[config.mk]
export PLATFORM = asap7
export DESIGN_NAME = zcycle_timer
export DESIGN_NICKNAME = d
export VERILOG_FILES = /design/src/rtl/zcycle_timer.sv
export SDC_FILE = /design/constraint.sdc
export NUM_CORES = 1
export LEC_CHECK = 0
export BUFFER_PORTS_ARGS = -buffer_cell BUFx2_ASAP7_75t_R
export CAP_MARGIN = 0
export CORE_ASPECT_RATIO = 1.5
export CORE_MARGIN = 0.75
export CORE_UTILIZATION = 38
export CORNER = TC
export DETAILED_ROUTE_END_ITERATION = 10
export GPL_ROUTABILITY_DRIVEN = 0
export PLACE_DENSITY = 0.65
export SLEW_MARGIN = 20
export SYNTH_ARGS = -nofsm -noshare
export SYNTH_HDL_FRONTEND = slang
export SYNTH_SLANG_ARGS = --single-unit
[constraint.sdc]
# times in ps, capacitances in fF
create_clock -name fclk -period 215 [get_ports fclk]
set_input_delay 43 -clock fclk [delete_from_list [all_inputs] [get_ports fclk]]
set_output_delay 43 -clock fclk [all_outputs]
set_load 1 [all_outputs]
[src/rtl/zcycle_timer.sv]
// Memory cycle phase generator for the fclk domain: pre_cend/cend strobes, pair select,
// and a turbo request stager that only lets a stable, legal turbo code change at a pair end.
module zcycle_timer #(
  parameter int PHASE_BITS  = 2,
  parameter int TURBO_DWELL = 16,
  parameter bit ALLOW_14    = 1'b0
) (
  input  logic                  fclk,
  input  logic                  rst_n,
  input  logic [1:0]            turbo_in,
  input  logic                  resync,
  output logic [PHASE_BITS-1:0] phase,
  output logic                  pre_cend,
  output logic                  cend,
  output logic                  half_sel,
  output logic [1:0]            turbo,
  output logic                  turbo_chg,
  output logic                  turbo_pend
);

  localparam int CNT_W = (TURBO_DWELL > 0) ? $clog2(TURBO_DWELL + 1) : 1;
  localparam logic [PHASE_BITS-1:0] PH_LAST = '1;
  localparam logic [PHASE_BITS-1:0] PH_PRE  = PH_LAST - PHASE_BITS'(1);
  localparam logic [CNT_W-1:0]      CNT_MAX = CNT_W'(TURBO_DWELL);

  logic [PHASE_BITS-1:0] next_phase;
  logic [1:0]            req;
  logic [1:0]            candidate;
  logic [CNT_W-1:0]      cnt;
  logic                  apply;

  // Strobes are registered from the next-phase decode so they line up exactly with phase.
  always_comb begin
    next_phase = resync ? '0 : phase + PHASE_BITS'(1);
    req        = (!ALLOW_14 && turbo_in[1]) ? 2'b01 : turbo_in;
    turbo_pend = (cnt == CNT_MAX) && (candidate != turbo);
    apply      = cend && half_sel && turbo_pend;
  end

  always_ff @(posedge fclk or negedge rst_n) begin
    if (!rst_n) begin
      phase    <= '0;
      pre_cend <= 1'b0;
      cend     <= 1'b0;
      half_sel <= 1'b0;
    end else begin
      phase    <= next_phase;
      pre_cend <= !resync && (next_phase == PH_PRE);
      cend     <= !resync && (next_phase == PH_LAST);
      if (resync) begin
        half_sel <= 1'b0;
      end else if (cend) begin
        half_sel <= !half_sel;
      end
    end
  end

  // A request must sit unchanged for TURBO_DWELL edges before it may be applied.
  always_ff @(posedge fclk or negedge rst_n) begin
    if (!rst_n) begin
      candidate <= 2'b00;
      cnt       <= '0;
    end else if (req != candidate) begin
      candidate <= req;
      cnt       <= '0;
    end else if (cnt != CNT_MAX) begin
      cnt <= cnt + CNT_W'(1);
    end
  end

  // Applying only at the end of the second cycle keeps turbo constant across a whole pair.
  always_ff @(posedge fclk or negedge rst_n) begin
    if (!rst_n) begin
      turbo     <= 2'b00;
      turbo_chg <= 1'b0;
    end else begin
      turbo_chg <= apply;
      if (apply) begin
        turbo <= candidate;
      end
    end
  end

endmodule

### Yosys cells after proc, flatten, opt, wreduce, memory -nomap -nowiden

Index checks and enable logic that the tools add are counted.

* eq/ne operators: 6
* div/mod/pow operators: 0
* multiply operators: 0
* multiplexer cells: 6
* add/subtract/negate cells: 2
* reduce and logical (&&, ||, !) cells: 9
* magnitude comparators: 0
* bitwise gates (word level): 0
* shift operators: 0

Operators with widths (number)
* 2-to-1 mux 5 bit: 2
* adder 5 x 1 -> 5 bit (second input constant): 1
* equality test 5 bit (second input constant): 1
* logical AND 1 bit: 5
* inequality test 5 bit (second input constant): 1
* equality test 2 bit (second input constant): 2
* nonzero test 2 bit: 2
* 2-to-1 mux 1 bit: 3
* adder 2 x 1 -> 2 bit (second input constant): 1
* zero test 1 bit: 2
* 2-to-1 mux 2 bit: 1
* inequality test 1 x 2 -> 1 bit: 1
* inequality test 2 bit: 1

* ROM bits: 0
* memories kept: 0
* flip-flop bits (word level): 15
* input port bits: 5
* bits in writable memories: 0
* logic and storage cells: 31
* latch bits: 0

### Logic depth before layout (Yosys ltp)

Gate-level depths: netlist (run 1).

* word-level depth: 4
* gate-level depth with buffers: 4
* gate-level depth less buffers: 3

### Worst setup path before layout (run 1)

Ideal clock, no wire load.

* path kind: register to output
* start point: reg turbo[0]
* end point: out turbo_pend
* slack: 30.3 ps
* required time: 172.0 ps
* path buffers: 0
* arrival: 141.7 ps
* stages on the path, launching flop included: 3
* cell sequence: DFFASRHQNx1 > XOR2x2 > AND4x2

* cells in the longest elaborated chain, start to end: 2

Ends and longest elaborated chain
* start, declared: line 16 `output logic [1:0] turbo,`
* start signal, assigned: line 79 `turbo <= candidate;`
* inequality test 2 bit: line 36 `turbo_pend = (cnt == CNT_MAX) && (candidate != turbo);`
* logical AND 1 bit: line 36
* end, declared: line 18 `output logic turbo_pend`

Every way passes these cells.

### Worst setup path after layout (run 1)

* start point: reg candidate[0]
* end point: out turbo_pend

* cells in the longest elaborated chain, start to end: 2

Ends and longest elaborated chain
* start, declared: line 28 `logic [1:0] candidate;`
* start signal, assigned: line 64 `candidate <= req;`
* inequality test 2 bit: line 36
* logical AND 1 bit: line 36

Every way passes these cells.

==> results.sh, run 1 <==
export IMPL_outcome="complete, but fails checks"
export IMPL_violations="negative setup slack"
export IMPL_maxCapViolations=0
export IMPL_path_clk_slew_ps=25
export IMPL_syn_cell_area_um2=9.273
export IMPL_drc=0
export IMPL_period_needed_ps=247.2
export IMPL_ff2ff_setup_slack_ps=20
export IMPL_drive_gt1_share_pct=43.01
export IMPL_worst_r2r_endpoint="turbo_chg"
export IMPL_viasPerCell=4.168
export IMPL_port_buffers=12
export IMPL_cp_required_ps=172
export IMPL_worstPathCellList="XOR2x2, AND4x2, BUFx3"
export IMPL_hp_class="input pin to async pin"
export IMPL_final_antenna_net_count=0
export IMPL_synth_warnings=1
export IMPL_cp_end_kind="primary output"
export IMPL_wl_per_cell_um=0.9854
export IMPL_diodes=0
export IMPL_skew_ps=3.354
export IMPL_dieArea_um2=41.77
export IMPL_crit_path_top_delay_cell="DFFASRHQNx1"
export IMPL_dr_pass1_iters=2
export IMPL_grt_max_degree=14
export IMPL_num_fill_cells=136
export IMPL_p_sw_share_pct=33.77
export IMPL_placedCellCount=130
export IMPL_path_max_fanout=2
export IMPL_slew_viol_final=0
export IMPL_drt_iter0_drc=1
export IMPL_synthToLayoutAreaGrowth_pct=36.63
export IMPL_synth_cell_types=22
export IMPL_powerDensity_mw_per_mm2=12180
export IMPL_sequentialPowerShare_pct=44.0
export IMPL_synthCells=59
export IMPL_power_frac_clock_pct=27.2
export IMPL_first_global_vias=597
export IMPL_clk_latency_ps=42
export IMPL_max_slew_margin_pct=80.27
export IMPL_crit_arrival_ps=204
export IMPL_root_buffer="BUFx2"
export IMPL_worst_pin_slew_ps=63.12
export IMPL_rsz0062_at_grt="true"
export IMPL_cpPeakStageDelay_ps=67
export IMPL_multi_input_area_um2=3.455
export IMPL_start_util_pct=39.07
export IMPL_total_power_w=0.0001543
export IMPL_reg2reg_depth=4
export IMPL_routed_wl_um=135
export IMPL_setup_violations=1
export IMPL_pwr_share_comb_pct=28.9
export IMPL_ys_flop_type="DFFASRHQNx1"
export IMPL_final_util_pct=53.38
export IMPL_fmax_ghz=4.046
export IMPL_worstSetupPathType="flip-flop to primary output"
export IMPL_dp_hpwl_um=105.8
export IMPL_vias=571
export IMPL_pin_count=14
export IMPL_cts_tree="built"
export IMPL_finalSetupTns_ps=-32.19
export IMPL_core_um2=23.74
export IMPL_numCtsBuffers=3
export IMPL_regArea_um2=4.928
export IMPL_rows=22
export IMPL_vdd_drop_max_v=0.003200
export IMPL_layout_nets=99
export IMPL_clock_sinks=13
export IMPL_p_sw_w=0.00005213
export IMPL_min_period_over_period_pct=115.0
export IMPL_clock_path_buffers=2
export IMPL_fp_dieW_um=5.533
export IMPL_synth_seq_cells=13
export IMPL_ys_seq_area_share_pct=53.14
export IMPL_critPathLaunchType="flip-flop"
export IMPL_pre_cts_ws_ps=13.22
export IMPL_chipHeight_um=7.550
export IMPL_grt_overflow_total=0
export IMPL_finalHoldViolations=0
export IMPL_gr_usage_all_layers_pct=4.814
export IMPL_p_leak_nw=8.767
export IMPL_setup_slack_ps=-32.19
export IMPL_h_tree_depth=1
export IMPL_syn_area_per_cell_um2=0.1572
export IMPL_synth_async_reset_ratio_pct=100.0
export IMPL_fin_cells=137
export IMPL_reg2reg_from="turbo[0]"
export IMPL_p_int_w=0.0001022
export IMPL_grt_pass1_wl_um=239
## critical path: cells and delay by family (launching register included)
kind | cells | cell delay [ps]
xor gates and xnor gates | 1 | 39
buffers and inverters | 1 | 19
DFF | 1 | 67
and+or+nand+nor | 1 | 37
## routing by layer
metal	global-route usage [%]	routed length [um]	vias up
M1	-	-	234
M2	9.619	48	299
M3	9.056	71	25
M4	1.860	6	13
M5	3.209	9	0
M6	0	0	0
M7	0	0	-
## synth_stat cells, types with 2 or more instances
cell         number  area [um2]
DFFASRHQNx1      13       4.928
BUFx6f            2      0.2916
INVx1            10      0.4374
AND2x2            5      0.4374
XOR2x2            5      0.8019
AND3x1            6      0.5249
OR3x1             2      0.1750
OR2x2             2      0.1750
## layout by cell type (no fill, tap or decap), types with 2 or more instances in the layout
cell          n
BUFx2        16
OR2x2         2
AND3x1        6
DFFASRHQNx1  13
AND2x2        5
INVx1        10
BUFx3         9
TIEHIx1      13
XOR2x2        5
OR3x1         2
## worst max path at each step
stage | depth (start not counted) | slack [ps] | start | endpoint
floorplan | 2 | 30 | turbo[0] | turbo_pend
global placement | 3 | 17 | candidate[0] | turbo_pend
detailed placement | 3 | 13 | candidate[0] | turbo_pend
CTS | 3 | -34 | turbo[0] | turbo_pend
global route | 3 | -39 | candidate[0] | turbo_pend
finish | 3 | -32 | candidate[0] | turbo_pend
## registers in the layout (all words and copies together), names as in the netlist
register	count
half_sel	1
cnt	5
cend	1
turbo	1
turbo_chg	1
candidate	1
pre_cend	1
phase	2
## cell families (layout without fill, tap and decap cells)
logic type | count (synthesis) | after routing | share of synthesized area (%)
other | 2 | 14 | 0.9434
buffers and inverters | 13 | 35 | 8.648
and+or+nand+nor | 23 | 23 | 24.21
DFF | 13 | 13 | 53.14
AOI/OAI and AO/OA | 2 | 2 | 2.516
xor gates and xnor gates | 6 | 6 | 10.53
## power groups by stage
stage	Clock (W)	Sequential, W	Combinational (W)
final	0.0000420	0.0000678	0.0000445
after global routing	0.0000456	0.0000685	0.0000466
after CTS	0.0000430	0.0000680	0.0000440
after detailed placement	0	0.0000695	0.0000434
after global placement	0	0.0000691	0.0000432
after floorplan	0	0.0000705	0.0000327
## stage by stage
stage / cell area, um2 / hold WS [ps]
4_1_cts: 12.58 / 14.55
2_1_floorplan: 9.798 / 21.84
3_5_place_dp: 12.12 / 50.02
3_3_place_gp: 12.12 / 49.51
6_report: 12.67 / 15.05
5_1_grt: 12.67 / 12.96
## timing repair
| item | 4_1_cts | 5_1_grt |
|---|---|---|
| pin swaps | 1 | 1 |
| endpoints found under the hold margin | 6 | 0 |
| hold buffers | 1 | 0 |
| setup buffers | 1 | 1 |
| setup endpoints to repair | 1 | 1 |
| resized for setup | 1 | 0 |
## final cells by class
cell class	count	area share [%]
Inverter	10	3.452
Sequential cell	13	38.90
Tie cell	14	4.833
Tap cell	44	10.13
Multi-Input combinational cell	31	27.27
Clock buffer	4	2.301
Timing Repair Buffer	21	13.12
(Power assumes the default switching activity.)
==> run 2: changes to the inputs <==
Settings changed: PLACE_DENSITY 0.65 to 0.67.
Clock period 215 ps to 220 ps, I/O delays scaled along.
==> run 2 against run 1 <==
The run still ends with negative setup slack unresolved. Count of clock-buffer cells in the layout unchanged. Largest power group unchanged. Critical path type unchanged. First-iteration DRC count rose to 5.0 times the previous value. Clock power is 4% lower. Core utilization stayed put. Design area unchanged. Clock skew decreased by 0.47 ps.
==> results.sh, run 2 (synthesis results as in run 1) <==
export IMPL_diodes=0
export IMPL_crit_arrival_ps=203
export IMPL_setup_slack_ps=-27.00
export IMPL_grt_pass1_wl_um=230
export IMPL_fmax_ghz=4.049
export IMPL_final_common_cell="BUFx2"
export IMPL_critPathLaunchType="flip-flop"
export IMPL_sequentialPowerShare_pct=44.2
export IMPL_regMostFlops="cnt"
export IMPL_placed_area_um2=12.03
export IMPL_cp_required_ps=176
export IMPL_num_fill_cells=126
export IMPL_reg2reg_depth=5
export IMPL_period_needed_ps=247.0
export IMPL_pre_cts_ws_ps=19.84
export IMPL_fp_dieW_um=5.533
export IMPL_root_buffer="BUFx2"
export IMPL_drt_iter0_drc=5
export IMPL_pwr_share_comb_pct=29.0
export IMPL_final_util_pct=53.38
export IMPL_hp_class="input pin to async pin"
export IMPL_slew_viol_final=0
export IMPL_setup_violations=1
export IMPL_ff2ff_setup_slack_ps=11
export IMPL_drive_gt1_share_pct=43.01
export IMPL_power_frac_clock_pct=26.8
export IMPL_vdd_drop_max_v=0.003123
export IMPL_min_period_over_period_pct=112.3
export IMPL_worstSetupPathType="flip-flop to primary output"
export IMPL_cp_end_kind="primary output"
export IMPL_worst_pin_slew_ps=61.66
export IMPL_worst_r2r_endpoint="turbo_chg"
export IMPL_pin_count=14
export IMPL_final_area_um2=12.67
export IMPL_first_global_vias=580
export IMPL_wl_m2_um=43
export IMPL_p_sw_w=0.00005009
export IMPL_cts_tree="built"
export IMPL_maxCapViolations=0
export IMPL_top_regs="cnt (5), phase (2)"
export IMPL_rsz0062_at_grt="true"
export IMPL_regArea_um2=4.928
export IMPL_clk_latency_ps=41
export IMPL_drc=0
export IMPL_p_sw_share_pct=33.40
export IMPL_rows=22
export IMPL_h_tree_depth=1
export IMPL_grt_overflow_total=0
export IMPL_vias=583
export IMPL_dieArea_um2=41.77
export IMPL_clock_path_buffers=2
export IMPL_core_um2=23.74
export IMPL_dr_pass1_iters=2
export IMPL_routed_wl_um=136
export IMPL_reg2reg_from="candidate[0]"
export IMPL_port_buffers=12
export IMPL_chipHeight_um=7.550
export IMPL_finalHoldViolations=0
export IMPL_viasPerCell=4.255
export IMPL_total_power_w=0.0001500
export IMPL_max_slew_margin_pct=80.73
export IMPL_path_clk_slew_ps=24
export IMPL_path_max_fanout=2
export IMPL_m3_length_um=77
export IMPL_critPathCapture="turbo_pend"
export IMPL_dp_hpwl_um=111.6
export IMPL_multi_input_area_um2=3.455
export IMPL_outcome="complete, but fails checks"
export IMPL_powerDensity_mw_per_mm2=11840
export IMPL_p_leak_nw=8.768
export IMPL_clock_sinks=13
export IMPL_start_util_pct=39.07
export IMPL_wl_m4_um=7
export IMPL_synthToLayoutAreaGrowth_pct=36.63
export IMPL_p_int_w=0.00009987
export IMPL_numCtsBuffers=3
export IMPL_skew_ps=2.885
export IMPL_violations="negative setup slack"
export IMPL_final_antenna_net_count=0
export IMPL_wl_per_cell_um=0.9927
export IMPL_largest_reg_flops=5
export IMPL_final_cell_mix="BUFx2 (16), DFFASRHQNx1 (13), TIEHIx1 (13)"
export IMPL_grt_max_degree=14
export IMPL_gr_usage_all_layers_pct=4.647
export IMPL_startpoint="candidate[0]"
export IMPL_layout_nets=99
run 2: power by group through the flow:
stage / combinational [W] / sequential, W / clock [W]
finish: 0.0000435 / 0.0000662 / 0.0000402
detailed placement: 0.0000426 / 0.0000678 / 0
global route: 0.0000459 / 0.0000671 / 0.0000437
floorplan: 0.0000319 / 0.0000689 / 0
global placement: 0.0000422 / 0.0000674 / 0
CTS: 0.0000428 / 0.0000663 / 0.0000411
run 2: per-stage QoR:
step / cells / hold slack (ps) / TNS, ps
after floorplan: 71 / 22.84 / 0
after global placement: 129 / 50.57 / 0
after detailed placement: 129 / 50.78 / 0
after CTS: 134 / 0.5468 / -27.40
after global routing: 137 / 14.69 / -34.67
final: 137 / 16.01 / -27.00
run 2: worst max-delay path, stage by stage, from the launching register on:
cell         delay, ps
DFFASRHQNx1         67
XOR2x2              39
AND4x2              37
BUFx3               19
run 2: timing repair:
action                                  4_1_cts  5_1_grt
pin swaps                                     1        1
setup buffers                                 1        2
resized for setup                             1        0
hold endpoints to repair                      0        6
endpoints found under the setup margin        1        1
hold buffers                                  0        1
run 2: worst min-delay path by stage:
| stage | startpoint | to | slack [ps] |
|---|---|---|---|
| floorplan | rst_n | candidate[0] | 23 |
| global placement | rst_n | pre_cend | 51 |
| detailed placement | rst_n | pre_cend | 51 |
| CTS | rst_n | turbo_chg | 0.5 |
| global route | rst_n | turbo_chg | 15 |
| finish | rst_n | turbo_chg | 16 |
run 2: cell type report:
| class | instances | area share [%] |
|---|---|---|
| inverter | 10 | 3.452 |
| multi-input combinational | 31 | 27.27 |
| sequential | 13 | 38.90 |
| tie | 14 | 4.833 |
| tap | 44 | 10.13 |
| timing repair buffer | 21 | 13.12 |
| clock buffer | 4 | 2.301 |
run 2: per-layer routing:
| layer | share of wire [%] | global-route usage [%] |
|---|---|---|
| M7 | 0 | 0 |
| M2 | 32 | 8.292 |
| M5 | 5.9 | 3.416 |
| M3 | 57 | 9.589 |
| M6 | 0 | 0 |
| M4 | 5.1 | 1.313 |
==> run 3: changes to the inputs <==
Settings changed: PLACE_DENSITY 0.67 to 0.63.
==> run 3 against run 2 <==
Critical path type unchanged. The flow still finishes with violations (negative setup slack). Sequential power hardly changed. Flip-flop and latch count unchanged. Combinational power shrank 3%. Power fell by 1.2%. Largest cell class unchanged. Largest power group unchanged. Design area is 2.0% lower.
==> results.sh, run 3 (synthesis results as in run 1) <==
export IMPL_violations="negative setup slack"
export IMPL_setup_slack_ps=-25.09
export IMPL_fp_dieW_um=5.533
export IMPL_slew_viol_final=0
export IMPL_pin_count=14
export IMPL_max_slew_margin_pct=80.40
export IMPL_core_um2=23.74
export IMPL_chipHeight_um=7.550
export IMPL_layout_nets=96
export IMPL_dr_pass1_iters=2
export IMPL_worstSetupPathType="flip-flop to primary output"
export IMPL_dieArea_um2=41.77
export IMPL_wl_per_cell_um=0.9403
export IMPL_hp_class="input pin to async pin"
export IMPL_numCtsBuffers=3
export IMPL_clk_latency_ps=41
export IMPL_drt_iter0_drc=7
export IMPL_min_period_over_period_pct=111.4
export IMPL_fin_cells=134
export IMPL_final_cell_mix="BUFx2 (15), DFFASRHQNx1 (13), TIEHIx1 (13)"
export IMPL_routed_wl_um=126
export IMPL_fmax_ghz=4.080
export IMPL_grt_pass1_wl_um=239
export IMPL_cp_end_kind="primary output"
export IMPL_largest_reg_flops=5
export IMPL_skew_ps=2.817
export IMPL_setup_violations=1
export IMPL_dp_hpwl_um=106.5
export IMPL_outcome="complete, but fails checks"
export IMPL_vias=582
export IMPL_maxCapViolations=0
export IMPL_pwr_share_comb_pct=28.6
export IMPL_drive_gt1_share_pct=41.11
export IMPL_drc=0
export IMPL_placedCellCount=129
export IMPL_critPathLaunchType="flip-flop"
export IMPL_finalHoldViolations=0
export IMPL_ff2ff_setup_slack_ps=26
export IMPL_top_regs="cnt (5), phase (2)"
export IMPL_p_int_w=0.00009929
export IMPL_path_clk_slew_ps=23
export IMPL_p_leak_nw=8.375
export IMPL_hold_ws_ps=0.9695
export IMPL_vdd_drop_max_v=0.003538
export IMPL_cts_tree="built"
export IMPL_regMostFlops="cnt"
export IMPL_p_sw_w=0.00004887
export IMPL_clock_path_buffers=2
export IMPL_grt_overflow_total=0
export IMPL_p_sw_share_pct=32.98
export IMPL_powerDensity_mw_per_mm2=11930
export IMPL_port_buffers=12
export IMPL_period_needed_ps=245.1
export IMPL_path_max_fanout=2
export IMPL_final_antenna_net_count=0
export IMPL_synthToLayoutAreaGrowth_pct=33.96
export IMPL_total_power_w=0.0001482
export IMPL_viasPerCell=4.343
export IMPL_final_common_cell="BUFx2"
export IMPL_rows=22
export IMPL_cts_hold_buffers_added=0
export IMPL_start_util_pct=39.07
export IMPL_root_buffer="BUFx2"
export IMPL_crit_arrival_ps=201
export IMPL_rsz0062_at_grt="true"
export IMPL_cp_required_ps=176
export IMPL_worst_pin_slew_ps=62.73
export IMPL_power_frac_clock_pct=26.8
export IMPL_sequentialPowerShare_pct=44.6
export IMPL_h_tree_depth=1
export IMPL_first_global_vias=621
export IMPL_clock_sinks=13
export IMPL_diodes=0
export IMPL_grt_max_degree=14
export IMPL_gr_usage_all_layers_pct=4.704
export IMPL_finalSetupTns_ps=-25.09
==> run 3: cell types whose count changed in the layout (fill, tap and decap cells not counted), sizes merged <==
cell | before | now
BUF | 25 | 22
==> run 3: final cells by class <==
| class | count | area (um2) |
|---|---|---|
| clock buffers | 4 | 0.2916 |
| fillers | 150 | 11.31 |
| inverters | 10 | 0.4374 |
| multi-input cells | 31 | 3.455 |
| flip-flops and latches | 13 | 4.928 |
| well taps | 44 | 1.283 |
| tie cells | 14 | 0.6124 |
| repair buffers | 18 | 1.414 |
==> run 3: path summary, 6_finish.rpt <==
path                            cells past startpoint      endpoint        start
worst min-delay path                                1      pre_cend        rst_n
min in group fclk                                   2  candidate[0]  turbo_in[1]
worst max-delay path                                3    turbo_pend     turbo[0]
worst min register to register                      1      pre_cend     phase[1]
worst max register to register                      4     turbo_chg     turbo[0]
max in group asynchronous                           1      phase[0]        rst_n
==> run 3: timing repair <==
item                                    CTS  global route
resized for setup                         1             0
hold endpoints to repair                  0             0
pin swaps                                 1             0
setup buffers                             1             0
endpoints found under the setup margin    1             1
==> run 3: power by group through the flow <==
stage	clock [W]	combinational, W	sequential (W)
floorplan	0	0.0000319	0.0000689
global placement	0	0.0000422	0.0000675
detailed placement	0	0.0000425	0.0000677
CTS	0.0000406	0.0000427	0.0000662
global route	0.0000433	0.0000451	0.0000672
finish	0.0000397	0.0000424	0.0000660
==> run 3: stage by stage <==
step | cell area, um2 | setup WS [ps] | util [%]
after detailed placement | 12.03 | 19.55 | 50.68
after CTS | 12.42 | -26.01 | 52.33
after global routing | 12.42 | -31.18 | 52.33
after global placement | 12.03 | 21.57 | 50.68
final | 12.42 | -25.09 | 52.33
after floorplan | 9.798 | 34.32 | -
==> run 3: critical path, stage by stage, from the launching register on <==
cell         delay [ps]
DFFASRHQNx1          66
XOR2x2               39
AND4x2               37
BUFx3                19
==> run 3: metal layers <==
metal	global-route usage (%)	routed length [um]	vias up
M7	0	0	-
M6	0	0	0
M5	2.381	5	0
M4	1.641	5	13
M3	9.741	66	25
M2	9.109	48	316
M1	-	-	228
